**src/rtl/sdram_arbiter.sv**
```systemverilog
// Two-requester arbiter in front of sdramburst: video has fixed priority, and the
// MMU is forced through after STARVE_LIMIT video grants made while it waited.
module sdram_arbiter #(
  parameter int ADDR_W       = 32,
  parameter int DATA_W       = 16,
  parameter int STARVE_LIMIT = 4
) (
  input  logic              clk,
  input  logic              reset,
  input  logic [ADDR_W-1:0] v_address,
  input  logic              v_rw_req,
  input  logic              v_burst_len,
  output logic              v_bursting,
  input  logic [ADDR_W-1:0] m_address,
  input  logic              m_rw_req,
  input  logic              m_rw,
  input  logic [DATA_W-1:0] m_write_data,
  input  logic              m_burst_len,
  output logic              m_bursting,
  output logic [ADDR_W-1:0] sd_address,
  output logic              sd_rw_req,
  output logic              sd_rw,
  output logic [DATA_W-1:0] sd_write_data,
  output logic              sd_burst_len,
  input  logic              sd_bursting,
  output logic              owner_m
);

  localparam int CNT_W = $clog2(STARVE_LIMIT + 1);
  localparam logic [CNT_W-1:0] CNT_MAX = CNT_W'(STARVE_LIMIT);

  typedef enum logic [1:0] {IDLE, REQ, BURST, GAP} state_t;

  state_t           state, state_nxt;
  logic             owner_nxt;
  logic [CNT_W-1:0] starve_cnt, starve_nxt;
  logic             owner_req;
  logic             force_m;
  logic             in_xfer;

  function automatic logic [CNT_W-1:0] sat_inc(input logic [CNT_W-1:0] c);
    if (c == CNT_MAX) return c;
    return c + CNT_W'(1);
  endfunction

  assign owner_req = owner_m ? m_rw_req : v_rw_req;
  assign force_m   = m_rw_req && (starve_cnt == CNT_MAX);
  assign in_xfer   = (state == REQ) || (state == BURST);

  always_ff @(posedge clk) begin
    if (reset) begin
      state      <= IDLE;
      owner_m    <= 1'b0;
      starve_cnt <= '0;
    end else begin
      state      <= state_nxt;
      owner_m    <= owner_nxt;
      starve_cnt <= starve_nxt;
    end
  end

  always_comb begin
    state_nxt  = state;
    owner_nxt  = owner_m;
    starve_nxt = starve_cnt;
    case (state)
      IDLE: begin
        // Video wins a simultaneous request unless the MMU has waited too long.
        if (force_m || (m_rw_req && !v_rw_req)) begin
          owner_nxt  = 1'b1;
          starve_nxt = '0;
          state_nxt  = REQ;
        end else if (v_rw_req) begin
          owner_nxt = 1'b0;
          state_nxt = REQ;
          if (m_rw_req) starve_nxt = sat_inc(starve_cnt);
        end
      end
      REQ: begin
        if (sd_bursting)     state_nxt = BURST;
        else if (!owner_req) state_nxt = IDLE;
      end
      BURST: begin
        if (!sd_bursting) state_nxt = GAP;
      end
      GAP:     state_nxt = IDLE;
      default: state_nxt = IDLE;
    endcase
  end

  // Steering follows owner_m in every state so the mux never glitches mid-transaction.
  assign sd_rw_req     = in_xfer & owner_req;
  assign sd_address    = owner_m ? m_address : v_address;
  assign sd_burst_len  = owner_m ? m_burst_len : v_burst_len;
  assign sd_rw         = owner_m & m_rw;
  assign sd_write_data = m_write_data;
  assign v_bursting    = sd_bursting & ~owner_m & in_xfer;
  assign m_bursting    = sd_bursting &  owner_m & in_xfer;

endmodule
```
**config.mk**
```make
export PLATFORM = ihp-sg13g2
export DESIGN_NAME = sdram_arbiter
export DESIGN_NICKNAME = d
export VERILOG_FILES = /design/src/rtl/sdram_arbiter.sv
export SDC_FILE = /design/constraint.sdc
export NUM_CORES = 1
export LEC_CHECK = 0
export BUFFER_PORTS_ARGS = -buffer_cell sg13g2_buf_2
export CORE_MARGIN = 25
export CORE_UTILIZATION = 28
export DETAILED_ROUTE_END_ITERATION = 16
export GPL_TIMING_DRIVEN = 0
export PLACE_DENSITY_LB_ADDON = 0.12
export SLEW_MARGIN = 20
export SYNTH_ARGS = -nofsm -noshare
export SYNTH_HDL_FRONTEND = slang
export SYNTH_SLANG_ARGS = --single-unit
```
**constraint.sdc**
```tcl
create_clock -name clk -period 0.8 [get_ports clk]
set_input_delay 0.16 -clock clk [delete_from_list [all_inputs] [get_ports clk]]
set_output_delay 0.16 -clock clk [all_outputs]
set_load 0.02 [all_outputs]
```
==> run metrics, run 1 <==
dpl hpwl=7.07 mm; Hold Crit Class=input port to flip-flop; largest net degree at the start of global routing=9; most common cell after layout, fill and taps aside=buf_2; register area share after synthesis=19.8%; Fmax=0.934 GHz; max-fanout violation count=0; n_taps=0; Starting DRT DRC Count=76; Worst-path clk slew=approximately 0.030 ns; GRT Residual Overflow=0; Longest Clk Path Bufs=2; Final period util=134%; setup TNS=-8.75 ns; routing usage on Metal4=0%; Filler cells=223; Routed WL=9.18 mm; Slew @ Worst Pin=0.144 ns; Setup crit end kind=output pin; Placer Congestion=approximately 0.64; Net count, final=336; CTS Sinks=6; clock root cell=buf_4; Port Buffers=125; Setup crit end=sd_address[4]; grt Metal3 use=between 10% and 20%; commonest non-fill, non-tap cells in the layout=buf_2 (107), mux2_1 (27), buf_1 (25); outcome=finished, violations left; Setup crit start kind=flip-flop; Post-Layout Cell Count=247; vias in the first global route=1174; Synth Cell Area=1480 sq um; I/O pins=around 140; cell count after placement=232; final hold slack=0.168 ns; FF-to-FF Start=owner_m; maximum vdd drop=0.00520 V; final hold viol count=0; Slew Limit Headroom=a little over nine tenths; Netlist cell types=24; TritonCTS buffer count=3; GR Util Metal2=17.4%; failing checks=negative setup slack; # rows=18; worst skew pair latency=between 0.15 and 0.2 ns; R2R setup slack=-0.04 ns; antenna violations before repair=0; via count=1281; clk_skew=0.00212 ns; worst-path maximum fanout=5; Seq cells post-synth=6; cells on worst reg2reg path=5; worst endpoint data arrival time=roughly 0.91 ns; worst setup margin=-0.271 ns; design area=3370 sq um; Global Route Usage Sum=7.01%; first-pass GRT wire length=around 11 mm; Cell Area, Placed=2710 sq um; Crit Path Class=flip-flop to output pin; mean post-synth cell area=about 15 sq um; P&R area growth vs syn=127%; Die Ht=123 um; drt via density=5.19; Worst Path Required=0.64 ns; Routed Antenna Nets=0; Leak=141 nW; Synth Flop Type=dfrbpq_1; Synth Instances=98; DR WL/cell=~37 um; CP startpoint=owner_m; DRC viols=0; Finished Core Util=68.8%; min cycle time layout=1.07 ns; GRT busiest layer=Metal2; Die Wd=between 100 and 150 um; Power per Cell Area=462 nW/um^2; core outline area=about 4900 sq um; diode count=0; CTS tree=done; DRT Pass-1 Iters=4; Max Slew Vio Count=0; RSZ-0062 raised after global routing=yes; Yosys Warn Count=1; Max-Cap Viols=0; setup violators final=38; H-tree depth=1; share of layout cells above drive strength 1=61.1%; reg2reg end=state[0]; die area=15100 sq um; Initial Util=30.3%
==> routing by layer <==
| metal | up-vias | routed length [um] |
|---|---|---|
| Metal1 | 624 | - |
| Metal2 | 622 | 4920 |
| Metal3 | 35 | 3910 |
| Metal4 | 0 | 341 |
| Metal5 | - | 0 |
==> Yosys cell counts, types with 2 or more instances <==
cell type,number,area (sq um)
mux2_1,34,617
buf_1,16,116
dfrbpq_1,6,294
nor2_1,5,36.3
a21oi_1,4,36.3
nand2b_1,4,36.3
and2_1,3,27.2
buf_8,3,70.8
nand2_1,3,21.8
nor2b_1,3,27.2
o21ai_1,3,27.2
xor2_1,2,29.0
==> worst min path at each step <==
| stage | end | start | cells after the start | slack [ns] |
|---|---|---|---|---|
| floorplan | starve_cnt[0] | reset | 1 | 0.21 |
| global placement | starve_cnt[2] | starve_cnt[2] | 2 | 0.31 |
| detailed placement | starve_cnt[2] | starve_cnt[2] | 2 | 0.32 |
| CTS | starve_cnt[0] | reset | 2 | 0.16 |
| global route | starve_cnt[0] | reset | 2 | 0.17 |
| finish | starve_cnt[0] | reset | 2 | 0.17 |
==> repair_timing <==
action / 4_1_cts / 5_1_grt
pin swaps: 3 / 0
endpoints found under the setup margin: 39 / 42
setup buffers: 4 / 7
hold buffers: 0 / 0
resized for setup: 33 / 10
==> power by group <==
part	internal [W]	switching (W)	total (W)
clock	0.000151	0.0000829	0.000234
sequential	0.000427	0.0000146	0.000442
combinational	0.000527	0.000355	0.000882
==> state kept, by name, indices dropped and copies added, names as in the netlist <==
register    count
owner_m         1
starve_cnt      3
state           2
==> metrics by stage <==
step / total power, W / setup WS [ns]
6_report: 0.00156 / -0.271
2_1_floorplan: 0.000791 / 0.0291
3_3_place_gp: 0.00108 / -0.0173
5_1_grt: 0.00163 / -0.331
3_5_place_dp: 0.00109 / -0.531
4_1_cts: 0.00149 / -0.271
==> cells by family after synthesis <==
kind of cell           synth area share [%]
AND/OR/NAND/NOR                        16.4
other                                 0.489
flip-flops                             19.8
XOR/XNOR                               1.96
buffers and inverters                  13.6
AO/OA/AOI/OAI                          6.23
multiplexers                           41.6
==> cell type report <==
| cell class | instances | area (sq um) | area share (%) |
|---|---|---|---|
| sequential | 6 | 296 | 8.78 |
| multi-input combinational | 71 | 998 | 29.6 |
| tie | 6 | 43.5 | 1.29 |
| buffer | 20 | 276 | 8.19 |
| clock buffer | 4 | 50.8 | 1.51 |
| timing repair buffer | 140 | 1710 | 50.6 |
==> critical path, cell delays in order (launching register included) <==
cell and delay, ns:
dfrbpq_2 0.19, buf_8 0.07, buf_16 0.07, buf_16 0.07, buf_1 0.08, mux2_1 0.17, buf_2 0.10
Power figures use the tool's default switching activity.
==> run 2: changes to the inputs <==
--- a/config.mk
+++ b/config.mk
@@ -10,7 +10,7 @@
 export CORE_UTILIZATION = 28
 export DETAILED_ROUTE_END_ITERATION = 16
 export GPL_TIMING_DRIVEN = 0
-export PLACE_DENSITY_LB_ADDON = 0.12
+export PLACE_DENSITY = 0.84
 export SLEW_MARGIN = 20
 export SYNTH_ARGS = -nofsm -noshare
 export SYNTH_HDL_FRONTEND = slang
==> run 2 against run 1 <==
Setup slack worse by 0.014 ns. Die area is the same. The run still ends with negative setup slack unresolved. Sequential power up 1%. Critical path depth unchanged. Highest routed layer unchanged. Largest cell class unchanged. First-iteration DRC count grew 7.9%. Cell area rose by 3.0%. Wire length is 1.2% higher. Register-to-register slack worse by 0.04 ns. Clock power fell by 3%. Total power increased by 2.5%.
==> run metrics, run 2 (same netlist as run 1, synthesis figures left out) <==
Global Route Usage Sum=7.24%; sequential power share=roughly 28%; # rows=18; most common cell after layout, fill and taps aside=buf_2; first-pass GRT wire length=11.5 mm; max-fanout violation count=0; Port Buffers=125; cell count after placement=232; GR Util Metal2=17.1%; Hold Crit Class=input port to flip-flop; register with the most flip-flops=starve_cnt; Largest register FFs=3; outcome=finished, violations left; pre-CTS WS=-0.520 ns; share of layout cells above drive strength 1=approximately 64%; Die Wd=123 um; Clock power frac=14.3%; final hold viol count=0; power consumption=0.00160 W; combinational group share of total power=57.7%; cells on worst reg2reg path=6; Final period util=136%; die area=15100 sq um; DR WL/cell=37.6 um; CTS tree=done; final hold slack=0.153 ns; clk_skew=slightly below 0.005 ns; commonest non-fill, non-tap cells in the layout=buf_2 (102), buf_8 (28), mux2_1 (26); Internal=about 0.0011 W; Setup crit start kind=flip-flop; antenna violations before repair=0; H-tree depth=1; clock root cell=buf_4; diode count=0; failing checks=negative setup slack; Placer Congestion=between 0.6 and 0.7; CTS Sinks=6; Max Slew Vio Count=0; core outline area=4900 sq um; worst-path maximum fanout=8; Setup crit end kind=output pin; Slew @ Worst Pin=0.124 ns; Max-Cap Viols=0; top flop regs=starve_cnt (3), state (2), owner_m (1); setup violators final=38; Net count, final=336; P&R area growth vs syn=134%; DRC viols=0; drt via density=between 5 and 6; worst setup margin=-0.285 ns; Starting DRT DRC Count=between 80 and 90; Leak=140 nW; GRT busiest layer=Metal2; Die Ht=123 um; vias in the first global route=~1200; Crit Path Class=flip-flop to output pin; via count=about 1300; Longest Clk Path Bufs=2; worst hold stages=2; Routed WL=around 9.3 mm; Worst Path Required=between 0.6 and 0.7 ns; worst endpoint data arrival time=0.92 ns; min cycle time layout=1.08 ns; Initial Util=30.3%; maximum vdd drop=0.00556 V; Worst-path clk slew=0.03 ns; CTS Hold Buffers Added=0; Fmax=0.922 GHz; largest net degree at the start of global routing=9; GRT Residual Overflow=0; grt Metal3 use=between 10% and 20%; I/O pins=142; n_taps=0; DRT Pass-1 Iters=4; P_sw=0.000456 W; Slew Limit Headroom=95.0%; Post-Layout Cell Count=247; sw frac=28.6%; RSZ-0062 raised after global routing=yes; dpl hpwl=slightly above 7 mm; routing usage on Metal4=0.179%; worst skew pair latency=0.16 ns; Routed Antenna Nets=0; Power per Cell Area=460 nW/um^2; TritonCTS buffer count=3
==> run 2: power groups by stage <==
| stage | combinational [W] | clock, W | sequential, W |
|---|---|---|---|
| 3_5_place_dp | 0.000645 | 0 | 0.000447 |
| 4_1_cts | 0.000801 | 0.000231 | 0.000443 |
| 5_1_grt | 0.000960 | 0.000248 | 0.000448 |
| 3_3_place_gp | 0.000628 | 0 | 0.000447 |
| 2_1_floorplan | 0.000345 | 0 | 0.000446 |
| 6_report | 0.000921 | 0.000228 | 0.000447 |
==> run 2: path summary, 6_finish.rpt <==
kind | startpoint | to | slack (ns)
max | owner_m | sd_address[15] | -0.28
min | reset | starve_cnt[0] | 0.15
max reg2reg | owner_m | state[0] | -0.08
min reg2reg | starve_cnt[1] | starve_cnt[1] | 0.34
==> run 2: metal layers <==
layer | vias to the layer above | wire length (um)
Metal5 | - | 0
Metal4 | 0 | 217
Metal3 | 40 | 4200
Metal2 | 609 | 4870
Metal1 | 627 | -
==> run 2: through the flow <==
stage | TNS (ns) | util [%] | instance area, sq um
6_report | -8.83 | 70.9 | 3470
5_1_grt | -10.26 | 70.9 | 3470
4_1_cts | -8.42 | 65.3 | 3200
3_5_place_dp | -14.18 | 55.3 | 2710
3_3_place_gp | -0.355 | 54.7 | 2680
2_1_floorplan | 0 | - | 1540
==> run 2: critical path: stages, from the launching register on <==
cell and delay, ns:
dfrbpq_2 0.19, buf_8 0.07, buf_16 0.07, buf_16 0.07, buf_16 0.07, mux2_1 0.19, buf_8 0.10
==> run 2: cell type report <==
class | count | area (sq um)
buffer | 20 | 276
clock buffer | 4 | 50.8
fill | 210 | 1430
sequential | 6 | 303
timing repair buffer | 140 | 1790
tie | 6 | 43.5
multi-input combinational | 71 | 1000
==> run 2: what timing repair did <==
| item | CTS | global route |
|---|---|---|
| setup endpoints to repair | 38 | 41 |
| cloned | 0 | 0 |
| resized for setup | 32 | 24 |
| setup buffers | 6 | 6 |
| pin swaps | 2 | 4 |
==> run 3: changes to the inputs <==
--- a/config.mk
+++ b/config.mk
@@ -5,6 +5,7 @@
 export SDC_FILE = /design/constraint.sdc
 export NUM_CORES = 1
 export LEC_CHECK = 0
+export ABC_AREA = 1
 export BUFFER_PORTS_ARGS = -buffer_cell sg13g2_buf_2
 export CORE_MARGIN = 25
 export CORE_UTILIZATION = 28
==> run 3 against run 2 <==
The run still ends with negative setup slack unresolved. Total power down 2.5%. Global-route usage down 0.90 points. Sequential share of layout area up 0.070 points. Cell area down 2.0%. Largest power group unchanged. Hold slack worse by 0.0070 ns. Register-to-register slack better by 0.07 ns. Critical endpoint is now sd_address[1]. First-iteration DRC count down 45%. Non-clock buffer count up 4.
==> run metrics, run 3 <==
RSZ-0062 raised after global routing=yes; Synth Instances=around 110; Max-Cap Viols=0; largest cells by area after synthesis=mux2_1 (40%), dfrbpq_1 (19%), buf_1 (7.7%), buf_8 (6.2%), nand2_1 (5.8%); Hold Crit Class=input port to flip-flop; Global Route Usage Sum=6.34%; Fmax=~0.93 GHz; CTS Hold Buffers Added=0; failing checks=negative setup slack; diode count=0; P&R area growth vs syn=125%; design area=3400 sq um; Cell Area, Placed=~2700 sq um; die area=15200 sq um; share of layout cells above drive strength 1=61.3%; reg2reg end=state[0]; antenna violations before repair=0; sw frac=28.9%; vias in the first global route=between 1000 and 1500; Slew @ Worst Pin=0.143 ns; worst hold stages=2; min-delay src=reset; FF-to-FF Start=owner_m; Internal=0.00111 W; Filler cells=271; DR WL/cell=between 30 and 40 um; cells on worst reg2reg path=7; dpl hpwl=6.71 mm; Worst-path clk slew=0.03 ns; Starting DRT DRC Count=45; worst endpoint data arrival time=0.91 ns; via count=1211; sequential power share=between 20% and 30%; Port Buffers=125; worst-path maximum fanout=8; count leader, synth=mux2_1; Initial Util=28.8%; Crit Path Class=flip-flop to output pin; biggest area consumer among synthesized cells=mux2_1; Power per Cell Area=around 460 nW/um^2; combinational group share of total power=between 50% and 60%; Clock power frac=14.1%; Longest Clk Path Bufs=2; outcome=finished, violations left; most common cell after layout, fill and taps aside=buf_2; Routed Antenna Nets=0; worst setup margin=-0.275 ns; register with the most flip-flops=starve_cnt; mean post-synth cell area=14.0 sq um; worst path cell trace=buf_8 -> buf_16 -> buf_16 -> buf_16 -> mux2_1 -> buf_8; pre-CTS WS=-0.543 ns; Slew Limit Headroom=94.3%; clk_skew=approximately 0.0033 ns; clock root cell=buf_4; final hold viol count=0; Setup crit end kind=output pin; Placer Congestion=approximately 0.6; DRC viols=0; Largest register FFs=3; top flop regs=starve_cnt (3), state (2), owner_m (1); P_sw=0.000449 W; Synth Cell Area=1510 sq um; R2R setup slack=-0.01 ns; Die Ht=123 um; commonest non-fill, non-tap cells in the layout=buf_2 (111), mux2_1 (33), buf_1 (27); Finished Core Util=around two thirds; DRT Pass-1 Iters=4; maximum vdd drop=0.00485 V; Synth top cells by count=mux2_1 (33), buf_1 (16), nand2_1 (12), inv_1 (9), nor2_1 (7); Die Wd=123 um; drt via density=4.64; worst skew pair latency=0.16 ns; delay-heaviest family, CP=buffers and inverters; Worst Path Required=0.64 ns; GRT Residual Overflow=0; n_taps=0; CTS tree=done; post-synth top area share=between 30 and 40%; Hold EP=owner_m; first-pass GRT wire length=10.2 mm; most numerous cell on the critical path=buf_16; Max Slew Vio Count=0; Leak=between 150 and 200 nW; H-tree depth=1; # rows=19; number of buffer and inverter stages on the critical path=5; slowest cell on the critical path=dfrbpq_2; Netlist cell types=18; min cycle time layout=1.07 ns; Seq cells post-synth=6; Routed WL=8.26 mm; Setup crit start kind=flip-flop; Yosys Warn Count=1; CP max stage delay=0.19 ns; Synth Flop Type=dfrbpq_1; TritonCTS buffer count=3; Final period util=134%; Net count, final=350; I/O pins=142; max-fanout violation count=0; register area share after synthesis=roughly a fifth; setup violators final=38; largest net degree at the start of global routing=9; core outline area=5240 sq um; CTS Sinks=6
run 3: changes by cell type in the layout (fill, tap and decap cells not counted), sizes merged, moves of 2 or more:
cell,previous run,this run
and2,3,0
buf,164,168
inv,0,10
nand2,4,14
nand2b,4,0
nor2,6,11
nor2b,3,0
nor3,1,3
xor2,2,0
run 3: what timing repair did:
item,CTS,global route
setup buffers,10,6
pin swaps,5,5
endpoints found under the setup margin,37,43
resized for setup,32,20
run 3: worst max-delay path by stage:
stage,from,to,cells past startpoint
2_1_floorplan,owner_m,sd_address[10],3
3_3_place_gp,owner_m,sd_address[15],4
3_5_place_dp,owner_m,sd_address[1],6
4_1_cts,owner_m,sd_address[1],6
5_1_grt,owner_m,sd_address[1],6
6_report,owner_m,sd_address[1],6
run 3: power by group through the flow:
stage                     Sequential (W)  Clock, W  Combinational [W]
after floorplan                 0.000454         0           0.000358
after global placement          0.000454         0           0.000642
after detailed placement        0.000455         0           0.000658
after CTS                       0.000452  0.000223           0.000792
after global routing            0.000454  0.000244           0.000934
final                           0.000453  0.000219           0.000884
run 3: layout make-up:
class | instances | area [sq um] | area share [%]
Clock buffer | 4 | 50.8 | 1.49
Inverter | 10 | 63.5 | 1.87
Timing Repair Buffer | 144 | 1700 | 50.0
Tie cell | 6 | 43.5 | 1.28
Buffer | 20 | 276 | 8.11
Multi-Input combinational cell | 71 | 969 | 28.5
Sequential cell | 6 | 299 | 8.80
run 3: cells by family after synthesis:
logic type | synth area share (%)
buf+inv | 17.9
mux | 39.6
other cells | 0.480
xor+xnor | 0.960
flops | 19.4
simple gates | 18.0
compound gates | 3.60
run 3: layer usage:
metal | global-route usage (%) | wire [um] | part of all wire (%)
Metal2 | 15.9 | 4730 | 57
Metal3 | 10.1 | 3450 | 42
Metal4 | 0 | 83 | 1.0
Metal5 | 0 | 0 | 0
run 3: per-stage QoR:
step	hold WS (ns)	setup TNS, ns	power [W]	instances
finish	0.146	-8.56	0.00156	261
floorplan	0.213	0	0.000812	113
global placement	0.296	-0.418	0.00110	238
global route	0.152	-10.13	0.00163	261
detailed placement	0.308	-15.24	0.00111	242
CTS	0.144	-8.54	0.00147	256
